## src/rtl/cmp_seq_pkg.sv

```systemverilog
// Shared constants and sizing helpers for the chunked magnitude comparator.
// Feedback codes carry the decided/undecided result between chunk slices.
package cmp_seq_pkg;

  typedef logic [1:0] fb_t;
  typedef logic [1:0] state_t;

  localparam fb_t FB_EQ = 2'b00;
  localparam fb_t FB_LT = 2'b10;
  localparam fb_t FB_GT = 2'b01;

  localparam state_t ST_IDLE    = 2'd0;
  localparam state_t ST_COMPARE = 2'd1;
  localparam state_t ST_DONE    = 2'd2;

  function automatic int unsigned num_chunks(input int unsigned width,
                                             input int unsigned chunk);
    return width / chunk;
  endfunction

  // Counter must hold the value NCHUNK itself, hence the +1.
  function automatic int unsigned cnt_width(input int unsigned nchunk);
    return $clog2(nchunk + 1);
  endfunction

endpackage

```

## src/rtl/cmp_chunk_slice.sv

```systemverilog
// One CHUNK-bit slice of the magnitude comparator; combinational.
// A decided feedback code passes through, an undecided one is resolved here.
module cmp_chunk_slice
  import cmp_seq_pkg::*;
#(
  parameter int unsigned CHUNK = 8
) (
  input  logic [CHUNK-1:0] chunk_a_i,
  input  logic [CHUNK-1:0] chunk_b_i,
  input  logic [1:0]       fb_i,
  output logic [1:0]       fb_o
);

  always_comb begin
    fb_o = fb_i;
    if (fb_i == FB_EQ) begin
      if (chunk_a_i < chunk_b_i) begin
        fb_o = FB_LT;
      end else if (chunk_a_i > chunk_b_i) begin
        fb_o = FB_GT;
      end
    end
  end

endmodule

```

## src/rtl/cmp_chunk_sequencer.sv

```systemverilog
// Multi-cycle unsigned magnitude comparator: one CHUNK slice per cycle, MSB first,
// with valid/ready handshakes on request and result sides.
module cmp_chunk_sequencer
  import cmp_seq_pkg::*;
#(
  parameter int unsigned WIDTH      = 16,
  parameter int unsigned CHUNK      = 8,
  parameter int unsigned EARLY_EXIT = 1,
  localparam int unsigned NCHUNK    = num_chunks(WIDTH, CHUNK),
  localparam int unsigned CNT_W     = cnt_width(NCHUNK)
) (
  input  logic             clk_i,
  input  logic             rst_n_i,
  input  logic             start_i,
  output logic             ready_o,
  input  logic [WIDTH-1:0] a_i,
  input  logic [WIDTH-1:0] b_i,
  input  logic             clear_i,
  output logic             valid_o,
  input  logic             ready_i,
  output logic             less_o,
  output logic             equal_o,
  output logic             greater_o,
  output logic [CNT_W-1:0] chunks_used_o,
  output logic             busy_o
);

  if ((CHUNK == 0) || (WIDTH == 0) || ((WIDTH % CHUNK) != 0)) begin : g_bad_params
    $error("cmp_chunk_sequencer: WIDTH must be a non-zero multiple of CHUNK");
  end

  localparam logic [CNT_W-1:0] LAST_IDX = CNT_W'(NCHUNK - 1);

  state_t           state_q, state_d;
  fb_t              fb_q, fb_d;
  logic [CNT_W-1:0] cnt_q, cnt_d;
  logic [CNT_W-1:0] idx_q, idx_d;
  logic [WIDTH-1:0] a_q, a_d;
  logic [WIDTH-1:0] b_q, b_d;

  logic [CHUNK-1:0] chunk_a, chunk_b;
  fb_t              fb_slice;
  logic             decided;

  // Chunk select as an explicit mux so idx_q never enters an index multiply.
  always_comb begin
    chunk_a = '0;
    chunk_b = '0;
    for (int unsigned i = 0; i < NCHUNK; i++) begin
      if (idx_q == CNT_W'(i)) begin
        chunk_a = a_q[i*CHUNK +: CHUNK];
        chunk_b = b_q[i*CHUNK +: CHUNK];
      end
    end
  end

  cmp_chunk_slice #(
    .CHUNK(CHUNK)
  ) u_slice (
    .chunk_a_i(chunk_a),
    .chunk_b_i(chunk_b),
    .fb_i     (fb_q),
    .fb_o     (fb_slice)
  );

  assign decided = (EARLY_EXIT != 0) && (fb_slice != FB_EQ);

  always_comb begin
    state_d = state_q;
    fb_d    = fb_q;
    cnt_d   = cnt_q;
    idx_d   = idx_q;
    a_d     = a_q;
    b_d     = b_q;
    if (clear_i) begin
      state_d = ST_IDLE;
      fb_d    = FB_EQ;
      cnt_d   = '0;
      idx_d   = '0;
    end else begin
      case (state_q)
        ST_IDLE: begin
          if (start_i) begin
            state_d = ST_COMPARE;
            a_d     = a_i;
            b_d     = b_i;
            idx_d   = LAST_IDX;
            fb_d    = FB_EQ;
            cnt_d   = '0;
          end
        end
        ST_COMPARE: begin
          fb_d  = fb_slice;
          cnt_d = cnt_q + 1'b1;
          if (idx_q != '0) begin
            idx_d = idx_q - 1'b1;
          end
          if ((idx_q == '0) || decided) begin
            state_d = ST_DONE;
          end
        end
        ST_DONE: begin
          if (ready_i) begin
            state_d = ST_IDLE;
          end
        end
        default: state_d = ST_IDLE;
      endcase
    end
  end

  always_ff @(posedge clk_i or negedge rst_n_i) begin
    if (!rst_n_i) begin
      state_q <= ST_IDLE;
      fb_q    <= FB_EQ;
      cnt_q   <= '0;
      idx_q   <= '0;
      a_q     <= '0;
      b_q     <= '0;
    end else begin
      state_q <= state_d;
      fb_q    <= fb_d;
      cnt_q   <= cnt_d;
      idx_q   <= idx_d;
      a_q     <= a_d;
      b_q     <= b_d;
    end
  end

  // Outputs decode straight from state so reset takes effect without a clock.
  assign ready_o       = (state_q == ST_IDLE);
  assign busy_o        = (state_q == ST_COMPARE);
  assign valid_o       = (state_q == ST_DONE);
  assign less_o        = valid_o && (fb_q == FB_LT);
  assign greater_o     = valid_o && (fb_q == FB_GT);
  assign equal_o       = valid_o && (fb_q == FB_EQ);
  assign chunks_used_o = valid_o ? cnt_q : '0;

  fb_legal_a: assert property (@(posedge clk_i) disable iff (!rst_n_i) fb_q != 2'b11);

endmodule

```

## config.mk

```make
export PLATFORM = asap7
export DESIGN_NAME = cmp_chunk_sequencer
export DESIGN_NICKNAME = d
export VERILOG_FILES = /design/src/rtl/cmp_seq_pkg.sv /design/src/rtl/cmp_chunk_slice.sv /design/src/rtl/cmp_chunk_sequencer.sv
export SDC_FILE = /design/constraint.sdc
export NUM_CORES = 1
export LEC_CHECK = 0
export BUFFER_PORTS_ARGS = -buffer_cell BUFx2_ASAP7_75t_R
export CAP_MARGIN = 20
export CORE_AREA = 3 3 13 13.2
export CORNER = BC
export CTS_BUF_LIST = BUFx4_ASAP7_75t_R
export DETAILED_ROUTE_END_ITERATION = 8
export DIE_AREA = 0 0 16 16.2
export GPL_TIMING_DRIVEN = 0
export HOLD_SLACK_MARGIN = 6.0
export SKIP_CTS_REPAIR_TIMING = 1
export SLEW_MARGIN = 10
export SYNTH_ARGS = -nofsm -noshare
export SYNTH_HDL_FRONTEND = slang
export SYNTH_HIERARCHICAL = 1
export SYNTH_MINIMUM_KEEP_SIZE = 0
export SYNTH_SLANG_ARGS = --single-unit
export TNS_END_PERCENT = 5
```

## constraint.sdc

```tcl
# times in ps, capacitances in fF
create_clock -name clk_i -period 390 [get_ports clk_i]
set_clock_uncertainty 20 [all_clocks]
set_input_delay 39 -clock clk_i [delete_from_list [all_inputs] [get_ports clk_i]]
set_output_delay 39 -clock clk_i [all_outputs]
set_load 2 [all_outputs]
```

==> reports/summary.txt, run 1 <==
=================================================================================
Status ............................................................. finished, final reports clean
Highest signal layer in the routed design ..........................           M5
Longest Clk Path Bufs ..............................................            2
Wire length of the first global-routing pass .......................      1120 um
Capture point of the worst reg-to-reg path ......................... state_q[1]$_DFFE_PN0P_
Remaining antenna violation count after routing ....................            0
Tightest slew margin relative to the limit .........................        59.3%
Setup slack of the most critical reg-to-reg path ...................        68 ps
Clock slew seen by the registers of the worst setup and hold paths .        19 ps
Synth Flop Type .................................................... DFFASRHQNx1_ASAP7_75t_R
Largest net degree at the start of global routing ..................           41
Area of the placeable core .........................................   96.6 sq um
Maximum cell stage delay along the critical path ...................        40 ps
Slowest stage cell, crit path ...................................... DFFASRHQNx1_ASAP7_75t_R
CP endpoint ........................................................ state_q[1]$_DFFE_PN0P_
Top-level port count ...............................................           45
Cells along the critical path ...................................... BUFx2 -> BUFx2 -> NAND2x1 -> OA211x2 -> XNOR2x1 -> OA211x2 -> AND4x1 -> OA21x2 -> OA22x2 -> AOI211x1 -> OR3x1 -> AOI21x1 -> BUFx2
Netlist area before placement ......................................   33.9 sq um
WL M3 ..............................................................       329 um
Number of endpoints failing setup at the final stage ...............            0
Area added between synthesis and finish ............................        37.3%
Crit path time final ...............................................       322 ps
Total gr overflow ..................................................            0
Crit-path max FO ...................................................           10
TritonCTS buffer count .............................................            5
Total wirelength of the detailed-routed design .....................       753 um
Number of standard-cell rows in the floorplan ......................           36
Buf+Inv Stages, Crit Path ..........................................            3
Start point of the critical path ................................... idx_q[0]$_DFFE_PN0P_
CTS tree ...........................................................         done
Number of global-route vias before repair ..........................         2203
Initial Utilization ................................................        35.1%
Crit path capture type .............................................         flop
Kind of start point of the critical path ...........................         flop
Cell variety after synth ...........................................           32
Share of cells above drive strength 1 ..............................        47.9%
Async set or reset register ratio after synthesis ..................         100%
Library cell with the highest instance count after synthesis ....... DFFASRHQNx1_ASAP7_75t_R
Hold violation count in the final report ...........................            0
Required time of the critical path .................................       401 ps
Detailed Route Iter0 Violations ....................................           55
Leading post-synthesis cells by cell area .......................... DFFASRHQNx1_ASAP7_75t_R, NOR2x1_ASAP7_75t_R, OA211x2_ASAP7_75t_R
Tightest Pin Transition ............................................       130 ps
Total design power .................................................     0.519 mW
Arrival time at the worst endpoint .................................       333 ps
Synthesized area per cell ..........................................  0.142 sq um
PortBufs ...........................................................           43
Number of violations of the max-capacitance limit ..................            0
Leakage power figure ...............................................      22.4 nW
Post-route M2 wirelength ...........................................       291 um
Post-synthesis sequential area ratio ...............................        44.7%
Most common cell on crit path ...................................... BUFx2_ASAP7_75t_R
Setup TNS Final ....................................................         0 ps
Number of antenna diodes ...........................................            0
Classification of the worst setup path ............................. flop to flop
Clock root buffer .................................................. BUFx4_ASAP7_75t_R
Clk Latency, worst-skew pair .......................................        42 ps
Vias per cell ......................................................         5.38
Largest vdd supply drop ............................................    0.00263 V
Number of cells traversed by the worst register-to-register path ...           13
Number of max-slew violations in the final report ..................            0
Power per Cell Area ................................................ 11200 mW/mm^2
Flip-flop and latch count after synthesis ..........................           40
Worst Hold Launch ..................................................      clear_i
CP top delay family ................................................ compound AO/OA/AOI/OAI gates
DRC violations left ................................................            0
First-pass iteration count of the detailed router ..................            4
Launching point of the worst reg2reg path .......................... idx_q[0]$_DFFE_PN0P_
Fill cell instance count of the final layout .......................          553
Hpwl dp ............................................................       589 um
M4 wire length .....................................................        80 um
Cell taking the most area after synthesis .......................... DFFASRHQNx1_ASAP7_75t_R
Cell depth of the worst setup path .................................           13
Number of clock sinks seen by CTS ..................................           40
Hold WC Path Type .................................................. primary input to flop
Routability-driven placement congestion ratio ......................        0.532
Die Area ...........................................................    259 sq um
Timing-limited maximum frequency ...................................     3100 MHz
Top-area cell type share of the netlist area .......................        44.7%
Wire length per cell ...............................................      1.61 um
Die Y-Extent .......................................................      16.2 um
Yosys warnings .....................................................           33
Area occupied by multi-input gates .................................   15.5 sq um
Share of the cycle needed by the critical path after routing .......        82.6%
Reg area ...........................................................   15.2 sq um
Total routing usage reported by global routing .....................        3.40%
Commonest cells in the synthesized netlist ......................... DFFASRHQNx1_ASAP7_75t_R, NOR2x1_ASAP7_75t_R, INVx1_ASAP7_75t_R
H-Tree Depth .......................................................            2
NumNets Final ......................................................          434
Gate count after technology mapping ................................          239
Width of the die ...................................................        16 um
Overall via count from detail_route ................................         2522
Unrepaired setup endpoints after global routing ....................           no
=================================================================================
==> state kept, by name (all words and copies together), names as in the netlist <==
signal,count
cnt_q,2
a_q,16
idx_q,2
fb_q,2
state_q,2
b_q,16
==> cell type report <==
class | count | area share [%]
Clock buffer | 6 | 1.32
Multi-Input combinational cell | 150 | 33.4
Buffer | 14 | 3.57
Tie cell | 40 | 3.76
Timing Repair Buffer | 112 | 17.5
Tap cell | 72 | 4.51
Sequential cell | 40 | 32.6
Clock inverter | 1 | 0.125
Inverter | 34 | 3.23
==> metrics by stage <==
step,instance area (sq um),worst slack (ps),std cells,utilization (%),hold slack (ps)
detailed placement,40.8,80.9,393,42.3,19.4
floorplan,35.6,98.2,278,-,2.10
finish,46.5,67.7,469,48.2,7.32
global placement,40.8,81.8,393,42.3,18.3
global route,46.5,57.7,469,48.2,8.85
CTS,41.5,79.7,400,43.0,-16.1
==> per-layer routing <==
layer  track usage (%)  vias to the layer above
M7                   0                        -
M6                   0                        0
M5                2.16                        0
M4                2.19                       28
M3                5.66                      100
M2                6.91                     1337
M1                   -                     1057
==> power by group <==
| group | switching [mW] | leakage [nW] | internal (mW) |
|---|---|---|---|
| clock | 0.0493 | 0.489 | 0.0377 |
| sequential | 0.0278 | 4.50 | 0.169 |
| combinational | 0.101 | 17.4 | 0.134 |
==> kinds of logic (layout without fill, tap and decap cells) <==
family	count (synthesis)	in the layout	synth area share (%)
AND/OR/NAND/NOR	73	73	19.6
adder cells (fa/ha/maj)	1	1	0.387
other	1	40	0.129
flip-flops	40	40	44.7
AO/OA/AOI/OAI	69	69	22.5
XOR/XNOR	7	7	3.40
buffers and inverters	48	167	9.33
==> placed cells by master (no fill, tap or decap), types with 2 or more instances in the layout <==
cell | synthesis | layout
OR3x1_ASAP7_75t_R | 2 | 2
AND3x1_ASAP7_75t_R | 6 | 6
OAI21x1_ASAP7_75t_R | 5 | 5
NAND2x1_ASAP7_75t_R | 19 | 19
NOR2x1_ASAP7_75t_R | 35 | 35
OR2x2_ASAP7_75t_R | 2 | 2
AO21x1_ASAP7_75t_R | 13 | 13
OA211x2_ASAP7_75t_R | 18 | 18
AOI21x1_ASAP7_75t_R | 2 | 2
INVx1_ASAP7_75t_R | 33 | 33
BUFx3_ASAP7_75t_R | 5 | 5
OR4x1_ASAP7_75t_R | 2 | 2
BUFx12f_ASAP7_75t_R | 3 | 3
DFFASRHQNx1_ASAP7_75t_R | 40 | 40
AO32x1_ASAP7_75t_R | 2 | 2
BUFx4_ASAP7_75t_R | 0 | 6
AND4x1_ASAP7_75t_R | 3 | 3
OA22x2_ASAP7_75t_R | 2 | 2
TIEHIx1_ASAP7_75t_R | 1 | 40
XNOR2x2_ASAP7_75t_R | 5 | 5
AND2x2_ASAP7_75t_R | 2 | 2
OA21x2_ASAP7_75t_R | 3 | 3
AO21x2_ASAP7_75t_R | 20 | 20
INVx2_ASAP7_75t_R | 1 | 2
BUFx2_ASAP7_75t_R | 6 | 118
XNOR2x1_ASAP7_75t_R | 2 | 2
==> worst min-delay path: stages <==
cell and delay (ps):
BUFx2_ASAP7_75t_R 10, BUFx3_ASAP7_75t_R 15, OR4x1_ASAP7_75t_R 14, OAI21x1_ASAP7_75t_R 5
==> how the worst min path moves through the flow <==
stage	slack [ps]	cells past startpoint	end
after floorplan	2	0	a_q[0]$_DFFE_PN0P_
final	7	4	cnt_q[1]$_DFFE_PN0P_
after CTS	-16	2	state_q[1]$_DFFE_PN0P_
after detailed placement	19	1	cnt_q[1]$_DFFE_PN0P_
after global placement	18	1	cnt_q[1]$_DFFE_PN0P_
after global routing	9	4	cnt_q[1]$_DFFE_PN0P_
(Power assumes the default switching activity.)
==> run 2: changes to the inputs <==
- ABC_AREA: unset -> 1
- CORE_AREA: 3 3 13 13.2 -> 3 3 13.3 13.5
- DIE_AREA: 0 0 16 16.2 -> 0 0 16.3 16.5
- clock period: 390 -> 331 ps (I/O delays scaled with it)
==> reports/summary.txt, run 2 <==
=================================================================================
Number of global-route vias before repair ..........................         2363   +7.3%
Required time of the critical path .................................       340 ps   -61 ps
Hpwl dp ............................................................       600 um   +1.7%
Status ............................................................. finished, final reports clean
Largest vdd supply drop ............................................    0.00384 V   +46%
Area added between synthesis and finish ............................        42.0%
Setup TNS Final ....................................................         0 ps   unchanged
Netlist area before placement ......................................   36.3 sq um   +7.2%
Total routing usage reported by global routing .....................        3.36%   -0.045 points
Number of antenna diodes ...........................................            0   unchanged
Most common cell after layout, fill and taps aside ................. BUFx2_ASAP7_75t_R
DRC violations left ................................................            0   unchanged
Clock slew seen by the registers of the worst setup and hold paths .        16 ps   -3 ps
Launching point of the worst reg2reg path .......................... idx_q[0]$_DFFE_PN0P_
Number of standard-cell rows in the floorplan ......................           38   +5.6%
Vias per cell ......................................................         5.18   -3.6%
Die Y-Extent .......................................................      16.5 um   +1.9%
Remaining antenna violation count after routing ....................            0   unchanged
Longest Clk Path Bufs ..............................................            2   unchanged
Kind of start point of the critical path ...........................         flop
Die Area ...........................................................    269 sq um   +3.8%
Tightest slew margin relative to the limit .........................        57.0%   -2.3 points
Synth Flop Type .................................................... DFFASRHQNx1_ASAP7_75t_R
Timing-limited maximum frequency ...................................     3260 MHz   +5.2%
NumNets Final ......................................................          493   +14%
Top-level port count ...............................................           45   unchanged
Crit path capture type .............................................         flop
CTS tree ...........................................................         done
Top-area cell type share of the netlist area .......................        41.7%   -3.0 points
Overall via count from detail_route ................................         2758   +9.4%
Hold WC Path Type .................................................. primary input to flop
Registers with the most flip-flops ................................. a_q x16, b_q x16
Number of max-slew violations in the final report ..................            0   unchanged
Setup slack of the most critical reg-to-reg path ...................        25 ps   -43 ps
PnR worst setup slack ..............................................      24.5 ps   -43.2 ps
Arrival time at the worst endpoint .................................       316 ps   -18 ps
Cell variety after synth ...........................................           26   -19%
Top library cells by usage in the layout, fill and taps aside ...... BUFx2_ASAP7_75t_R, INVx1_ASAP7_75t_R, NOR2x1_ASAP7_75t_R, DFFASRHQNx1_ASAP7_75t_R, TIEHIx1_ASAP7_75t_R
Share of the cycle needed by the critical path after routing .......        92.6%   +10 points
Yosys warnings .....................................................           33   unchanged
Crit path time final ...............................................       306 ps   -15.8 ps
Wire length of the first global-routing pass .......................      1150 um   +2.3%
Number of endpoints failing setup at the final stage ...............            0   unchanged
Number of clock sinks seen by CTS ..................................           40   unchanged
Placement Setup Slack ..............................................      14.9 ps   -66.0 ps
Post-synthesis sequential area ratio ...............................        41.7%   -3.0 points
Gate count after technology mapping ................................          264   +10%
Tightest Pin Transition ............................................       138 ps   +7.41 ps
Number of violations of the max-capacitance limit ..................            0   unchanged
Start point of the critical path ................................... idx_q[0]$_DFFE_PN0P_
Routability-driven placement congestion ratio ......................        0.526   -1.1%
Width of the die ...................................................      16.3 um   +1.9%
Crit-path max FO ...................................................           10   unchanged
Largest net degree at the start of global routing ..................           41   unchanged
Synthesized area per cell ..........................................  0.138 sq um   -3.0%
Wire length per cell ...............................................      1.42 um   -11%
Clk Latency, worst-skew pair .......................................        42 ps   about the same
Library cell with the highest instance count after synthesis ....... INVx1_ASAP7_75t_R
Area of the placeable core .........................................    105 sq um   +9.0%
Leading post-synthesis cells by cell area .......................... DFFASRHQNx1_ASAP7_75t_R, AOI21x1_ASAP7_75t_R, NOR2x1_ASAP7_75t_R
Detailed Route Iter0 Violations ....................................           16   -71%
Clock root buffer .................................................. BUFx4_ASAP7_75t_R
Async set or reset register ratio after synthesis ..................         100%   unchanged
Worst Hold Launch ..................................................      ready_i
Cell taking the most area after synthesis .......................... DFFASRHQNx1_ASAP7_75t_R
Power per Cell Area ................................................ 13600 mW/mm^2   +22%
Unrepaired setup endpoints after global routing ....................           no
Classification of the worst setup path ............................. flop to flop
PortBufs ...........................................................           43   unchanged
Total gr overflow ..................................................            0   unchanged
Flip-flop and latch count after synthesis ..........................           40   unchanged
Leakage power figure ...............................................      25.0 nW   +11%
First-pass iteration count of the detailed router ..................            2   -2
Hold violation count in the final report ...........................            0   unchanged
H-Tree Depth .......................................................            2   unchanged
Hold slack .........................................................      3.93 ps   -3.39 ps
Share of cells above drive strength 1 ..............................        39.3%   -8.6 points
Commonest cells in the synthesized netlist ......................... INVx1_ASAP7_75t_R, NOR2x1_ASAP7_75t_R, DFFASRHQNx1_ASAP7_75t_R
Total wirelength of the detailed-routed design .....................       756 um   +0.40%
TritonCTS buffer count .............................................            5   unchanged
Initial Utilization ................................................        34.5%   -0.58 points
=================================================================================
==> run 2: cell count changes after synthesis, sizes merged, moves of 3 or more <==
cell	previous run	this run
AND3	7	3
AOI21	2	39
AO21	33	2
AND4	3	0
XNOR2	7	4
OAI21	5	11
NOR3	0	4
INV	34	56
NOR2	35	49
XOR2	0	4
OA21	3	0
AO22	1	16
OA211	18	0
BUF	14	10
==> run 2: critical path, cell delays in order, from the launching register on <==
cell and delay [ps]:
DFFASRHQNx1_ASAP7_75t_R 51, NAND2x1_ASAP7_75t_R 20, INVx1_ASAP7_75t_R 18, BUFx2_ASAP7_75t_R 25
AO22x1_ASAP7_75t_R 29, XNOR2x1_ASAP7_75t_R 24, NAND2x2_ASAP7_75t_R 14, NOR3x1_ASAP7_75t_R 12
AOI21x1_ASAP7_75t_R 15, INVx2_ASAP7_75t_R 9, NAND2x2_ASAP7_75t_R 9, INVx1_ASAP7_75t_R 9
NAND3x1_ASAP7_75t_R 18, OAI21x1_ASAP7_75t_R 10, NOR2x1_ASAP7_75t_R 9
==> run 2: logic make-up (layout without fill, tap and decap cells) <==
group,after synthesis,after routing,share of synthesized area (%)
flops,40,40,41.7
buf+inv,66,219,10.3
simple gates,81,81,21.9
xor+xnor,8,8,3.65
other cells,1,40,0.120
compound gates,68,68,22.3
==> run 2: layout make-up <==
type | instances | area (sq um)
multi-input cells | 157 | 17.4
fillers | 593 | 53.7
clock inverters | 1 | 0.0583
well taps | 76 | 2.22
tie cells | 40 | 1.75
repair buffers | 146 | 10.7
clock buffers | 6 | 0.612
plain buffers | 10 | 1.28
inverters | 56 | 2.46
flip-flops and latches | 40 | 15.2
==> run 2: power by group <==
part	total, mW	switching [mW]	internal, mW
clock network	0.103	0.0581	0.0444
registers	0.266	0.0402	0.226
logic	0.332	0.185	0.147
==> run 2: through the flow <==
| stage | total power [mW] | instance area [sq um] | util, % | std cells |
|---|---|---|---|---|
| after global routing | 0.730 | 51.6 | 49.0 | 532 |
| after global placement | 0.572 | 43.4 | 41.2 | 422 |
| final | 0.700 | 51.6 | 49.0 | 532 |
| after floorplan | 0.531 | 38.0 | - | 303 |
| after detailed placement | 0.577 | 43.4 | 41.2 | 422 |
| after CTS | 0.677 | 44.1 | 41.9 | 429 |
==> run 2: final timing paths <==
path                       cells after the start                endpoint
max                                           14  state_q[1]$_DFFE_PN0P_
min                                            5  state_q[1]$_DFFE_PN0P_
max reg2reg                                   14  state_q[1]$_DFFE_PN0P_
min reg2reg                                    1     a_q[10]$_DFFE_PN0P_
max in group asynchronous                      4     a_q[13]$_DFFE_PN0P_
min in group asynchronous                      3      a_q[4]$_DFFE_PN0P_
==> run 2: routing by layer <==
layer	up-vias	global-route usage [%]	routed length, um
M7	-	0	0
M6	0	0	0
M5	0	2.14	72
M4	33	1.57	62
M3	96	6.53	354
M2	1472	6.28	266
M1	1157	-	-
==> run 3: changes to the inputs <==
- CORE_AREA: 3 3 13.3 13.5 -> 3 3 11 11.2
- DIE_AREA: 0 0 16.3 16.5 -> 0 0 14 14.2
- PLACE_DENSITY: unset -> 0.82
==> reports/summary.txt, run 3 (synthesized netlist as in run 2, its figures left out) <==
=================================================================================
Internal portion of total power ....................................     0.414 mW   -0.75%
PortBufs ...........................................................           43   unchanged
Hold WC Path Type .................................................. primary input to asynchronous set/reset pin
Setup TNS Final ....................................................         0 ps   unchanged
Detailed Route Iter0 Violations ....................................           78   +62
Longest Clk Path Bufs ..............................................            2   unchanged
Width of the die ...................................................        14 um   -14%
Number of standard-cell rows in the floorplan ......................           29   -24%
H-Tree Depth .......................................................            2   unchanged
Total wirelength of the detailed-routed design .....................       811 um   +7.3%
Vias per cell ......................................................         5.56   +7.2%
Registers with the most flip-flops ................................. a_q x16, b_q x16
Final core utilization .............................................        81.0%   +32 points
Clk Latency, worst-skew pair .......................................        42 ps   about the same
M4 wire length .....................................................        87 um   +40%
Top library cells by usage in the layout, fill and taps aside ...... BUFx2_ASAP7_75t_R, INVx1_ASAP7_75t_R, NOR2x1_ASAP7_75t_R, DFFASRHQNx1_ASAP7_75t_R, TIEHIx1_ASAP7_75t_R
Total gr overflow ..................................................            0   unchanged
Clock slew seen by the registers of the worst setup and hold paths .        17 ps   about the same
Share of the cycle needed by the critical path after routing .......        96.0%   +3.4 points
First-pass iteration count of the detailed router ..................            4   +2
Arrival time at the worst endpoint .................................       327 ps   +11 ps
Number of violations of the max-capacitance limit ..................            0   unchanged
Sequential fraction of design power ................................        38.4%   +0.4 points
Overall via count from detail_route ................................         2800   +1.5%
Share of total power in combinational logic ........................        47.2%   about the same
Routability-driven placement congestion ratio ......................        0.540   +2.7%
Leakage power figure ...............................................      24.3 nW   -2.5%
Number of cells traversed by the worst register-to-register path ...           14   unchanged
Initial Utilization ................................................        58.5%   +24 points
Post-route M2 wirelength ...........................................       257 um   -3.4%
Crit-path max FO ...................................................           10   unchanged
Fill cell instance count of the final layout .......................          312   -47%
Total routing usage reported by global routing .....................        4.29%   +0.93 points
Net switching share of the total power .............................        40.8%   +0.36 points
Wire length of the first global-routing pass .......................      1100 um   -4.4%
Failing checks .....................................................  hold timing
Number of max-slew violations in the final report ..................            0   unchanged
Highest signal layer in the routed design ..........................           M5
Most common cell after layout, fill and taps aside ................. BUFx2_ASAP7_75t_R
Area of the placeable core .........................................   62.2 sq um   -41%
Clock network fraction of design power .............................        14.5%   about the same
Power per Cell Area ................................................ 13900 mW/mm^2   +2.4%
Tightest slew margin relative to the limit .........................        55.9%   -1.1 points
WL M3 ..............................................................       408 um   +15%
Reg area ...........................................................   15.2 sq um   unchanged
Number of global-route vias before repair ..........................         2284   -3.3%
Hold slack .........................................................     -1.04 ps   -4.97 ps
Area occupied by multi-input gates .................................   17.4 sq um   unchanged
Classification of the worst setup path ............................. flop to flop
Hpwl dp ............................................................       560 um   -6.5%
DRC violations left ................................................            0   unchanged
Kind of start point of the critical path ...........................         flop
Area added between synthesis and finish ............................        38.5%
Clock root buffer .................................................. BUFx4_ASAP7_75t_R
Number of clock sinks seen by CTS ..................................           40   unchanged
Share of cells above drive strength 1 ..............................        37.9%   -1.4 points
Crit path capture type .............................................         flop
Wire length per cell ...............................................      1.61 um   +13%
Largest vdd supply drop ............................................    0.00378 V   -1.6%
Hold violation count in the final report ...........................            1   +1
Unrepaired setup endpoints after global routing ....................           no
Crit path time final ...............................................       318 ps   +11.4 ps
Status ............................................................. finished with violations
Die Y-Extent .......................................................      14.2 um   -14%
NumNets Final ......................................................          483   -2.0%
CTS tree ...........................................................         done
Required time of the critical path .................................       340 ps   about the same
Top-level port count ...............................................           45   unchanged
Die Area ...........................................................    199 sq um   -26%
Timing-limited maximum frequency ...................................     3150 MHz   -3.6%
Number of antenna diodes ...........................................            0   unchanged
TritonCTS buffer count .............................................            5   unchanged
Number of endpoints failing setup at the final stage ...............            0   unchanged
NetSw ..............................................................     0.285 mW   +0.74%
Largest net degree at the start of global routing ..................           41   unchanged
Tightest Pin Transition ............................................       141 ps   +3.48 ps
Remaining antenna violation count after routing ....................            0   unchanged
=================================================================================
-- run 3: cell types whose count changed in the layout (fill, tap and decap cells not counted), sizes merged --
cell,before,now
BUF,162,152
-- run 3: routing by layer --
| layer | global-route usage (%) | vias up |
|---|---|---|
| M7 | 0 | - |
| M4 | 2.58 | 35 |
| M3 | 7.78 | 122 |
| M2 | 8.46 | 1504 |
| M1 | - | 1139 |
| M6 | 0 | 0 |
| M5 | 2.35 | 0 |
-- run 3: path summary, 6_finish.rpt --
path	start	endpoint	slack, ps
worst max-delay path	idx_q[0]$_DFFE_PN0P_	state_q[1]$_DFFE_PN0P_	13
worst min-delay path	rst_n_i	a_q[13]$_DFFE_PN0P_	-1
worst max register to register	idx_q[0]$_DFFE_PN0P_	state_q[1]$_DFFE_PN0P_	13
worst min register to register	b_q[6]$_DFFE_PN0P_	b_q[6]$_DFFE_PN0P_	19
max in group asynchronous	rst_n_i	a_q[12]$_DFFE_PN0P_	240
min in group clk_i	a_i[11]	a_q[11]$_DFFE_PN0P_	6
-- run 3: cell type report --
class	count	area share (%)
timing repair buffer	136	19.7
clock inverter	1	0.116
multi-input combinational	157	34.5
tie	40	3.48
tap	58	3.36
inverter	56	4.90
buffer	10	2.55
clock buffer	6	1.22
sequential	40	30.1
-- run 3: worst max-delay path: stages (launching register included) --
cell and delay (ps):
DFFASRHQNx1_ASAP7_75t_R 58, NAND2x1_ASAP7_75t_R 23, INVx1_ASAP7_75t_R 18, BUFx2_ASAP7_75t_R 26
AO22x1_ASAP7_75t_R 29, XNOR2x1_ASAP7_75t_R 24, NAND2x2_ASAP7_75t_R 14, NOR3x1_ASAP7_75t_R 11
AOI21x1_ASAP7_75t_R 15, INVx2_ASAP7_75t_R 9, NAND2x2_ASAP7_75t_R 9, INVx1_ASAP7_75t_R 9
NAND3x1_ASAP7_75t_R 18, OAI21x1_ASAP7_75t_R 10, NOR2x1_ASAP7_75t_R 9
-- run 3: through the flow --
| stage | area, sq um | total power, mW | cells | worst slack [ps] |
|---|---|---|---|---|
| after floorplan | 38.0 | 0.531 | 303 | 36.5 |
| after global placement | 42.9 | 0.570 | 404 | 17.6 |
| after detailed placement | 42.9 | 0.575 | 404 | 17.1 |
| after CTS | 43.5 | 0.674 | 411 | 14.8 |
| after global routing | 50.3 | 0.725 | 504 | 3.58 |
| final | 50.3 | 0.699 | 504 | 13.1 |
-- run 3: power groups by stage --
| stage | registers [mW] | clock network [mW] | logic (mW) |
|---|---|---|---|
| 2_1_floorplan | 0.266 | 0 | 0.265 |
| 3_3_place_gp | 0.271 | 0 | 0.299 |
| 3_5_place_dp | 0.272 | 0 | 0.303 |
| 4_1_cts | 0.267 | 0.103 | 0.304 |
| 5_1_grt | 0.271 | 0.107 | 0.348 |
| 6_report | 0.268 | 0.101 | 0.330 |
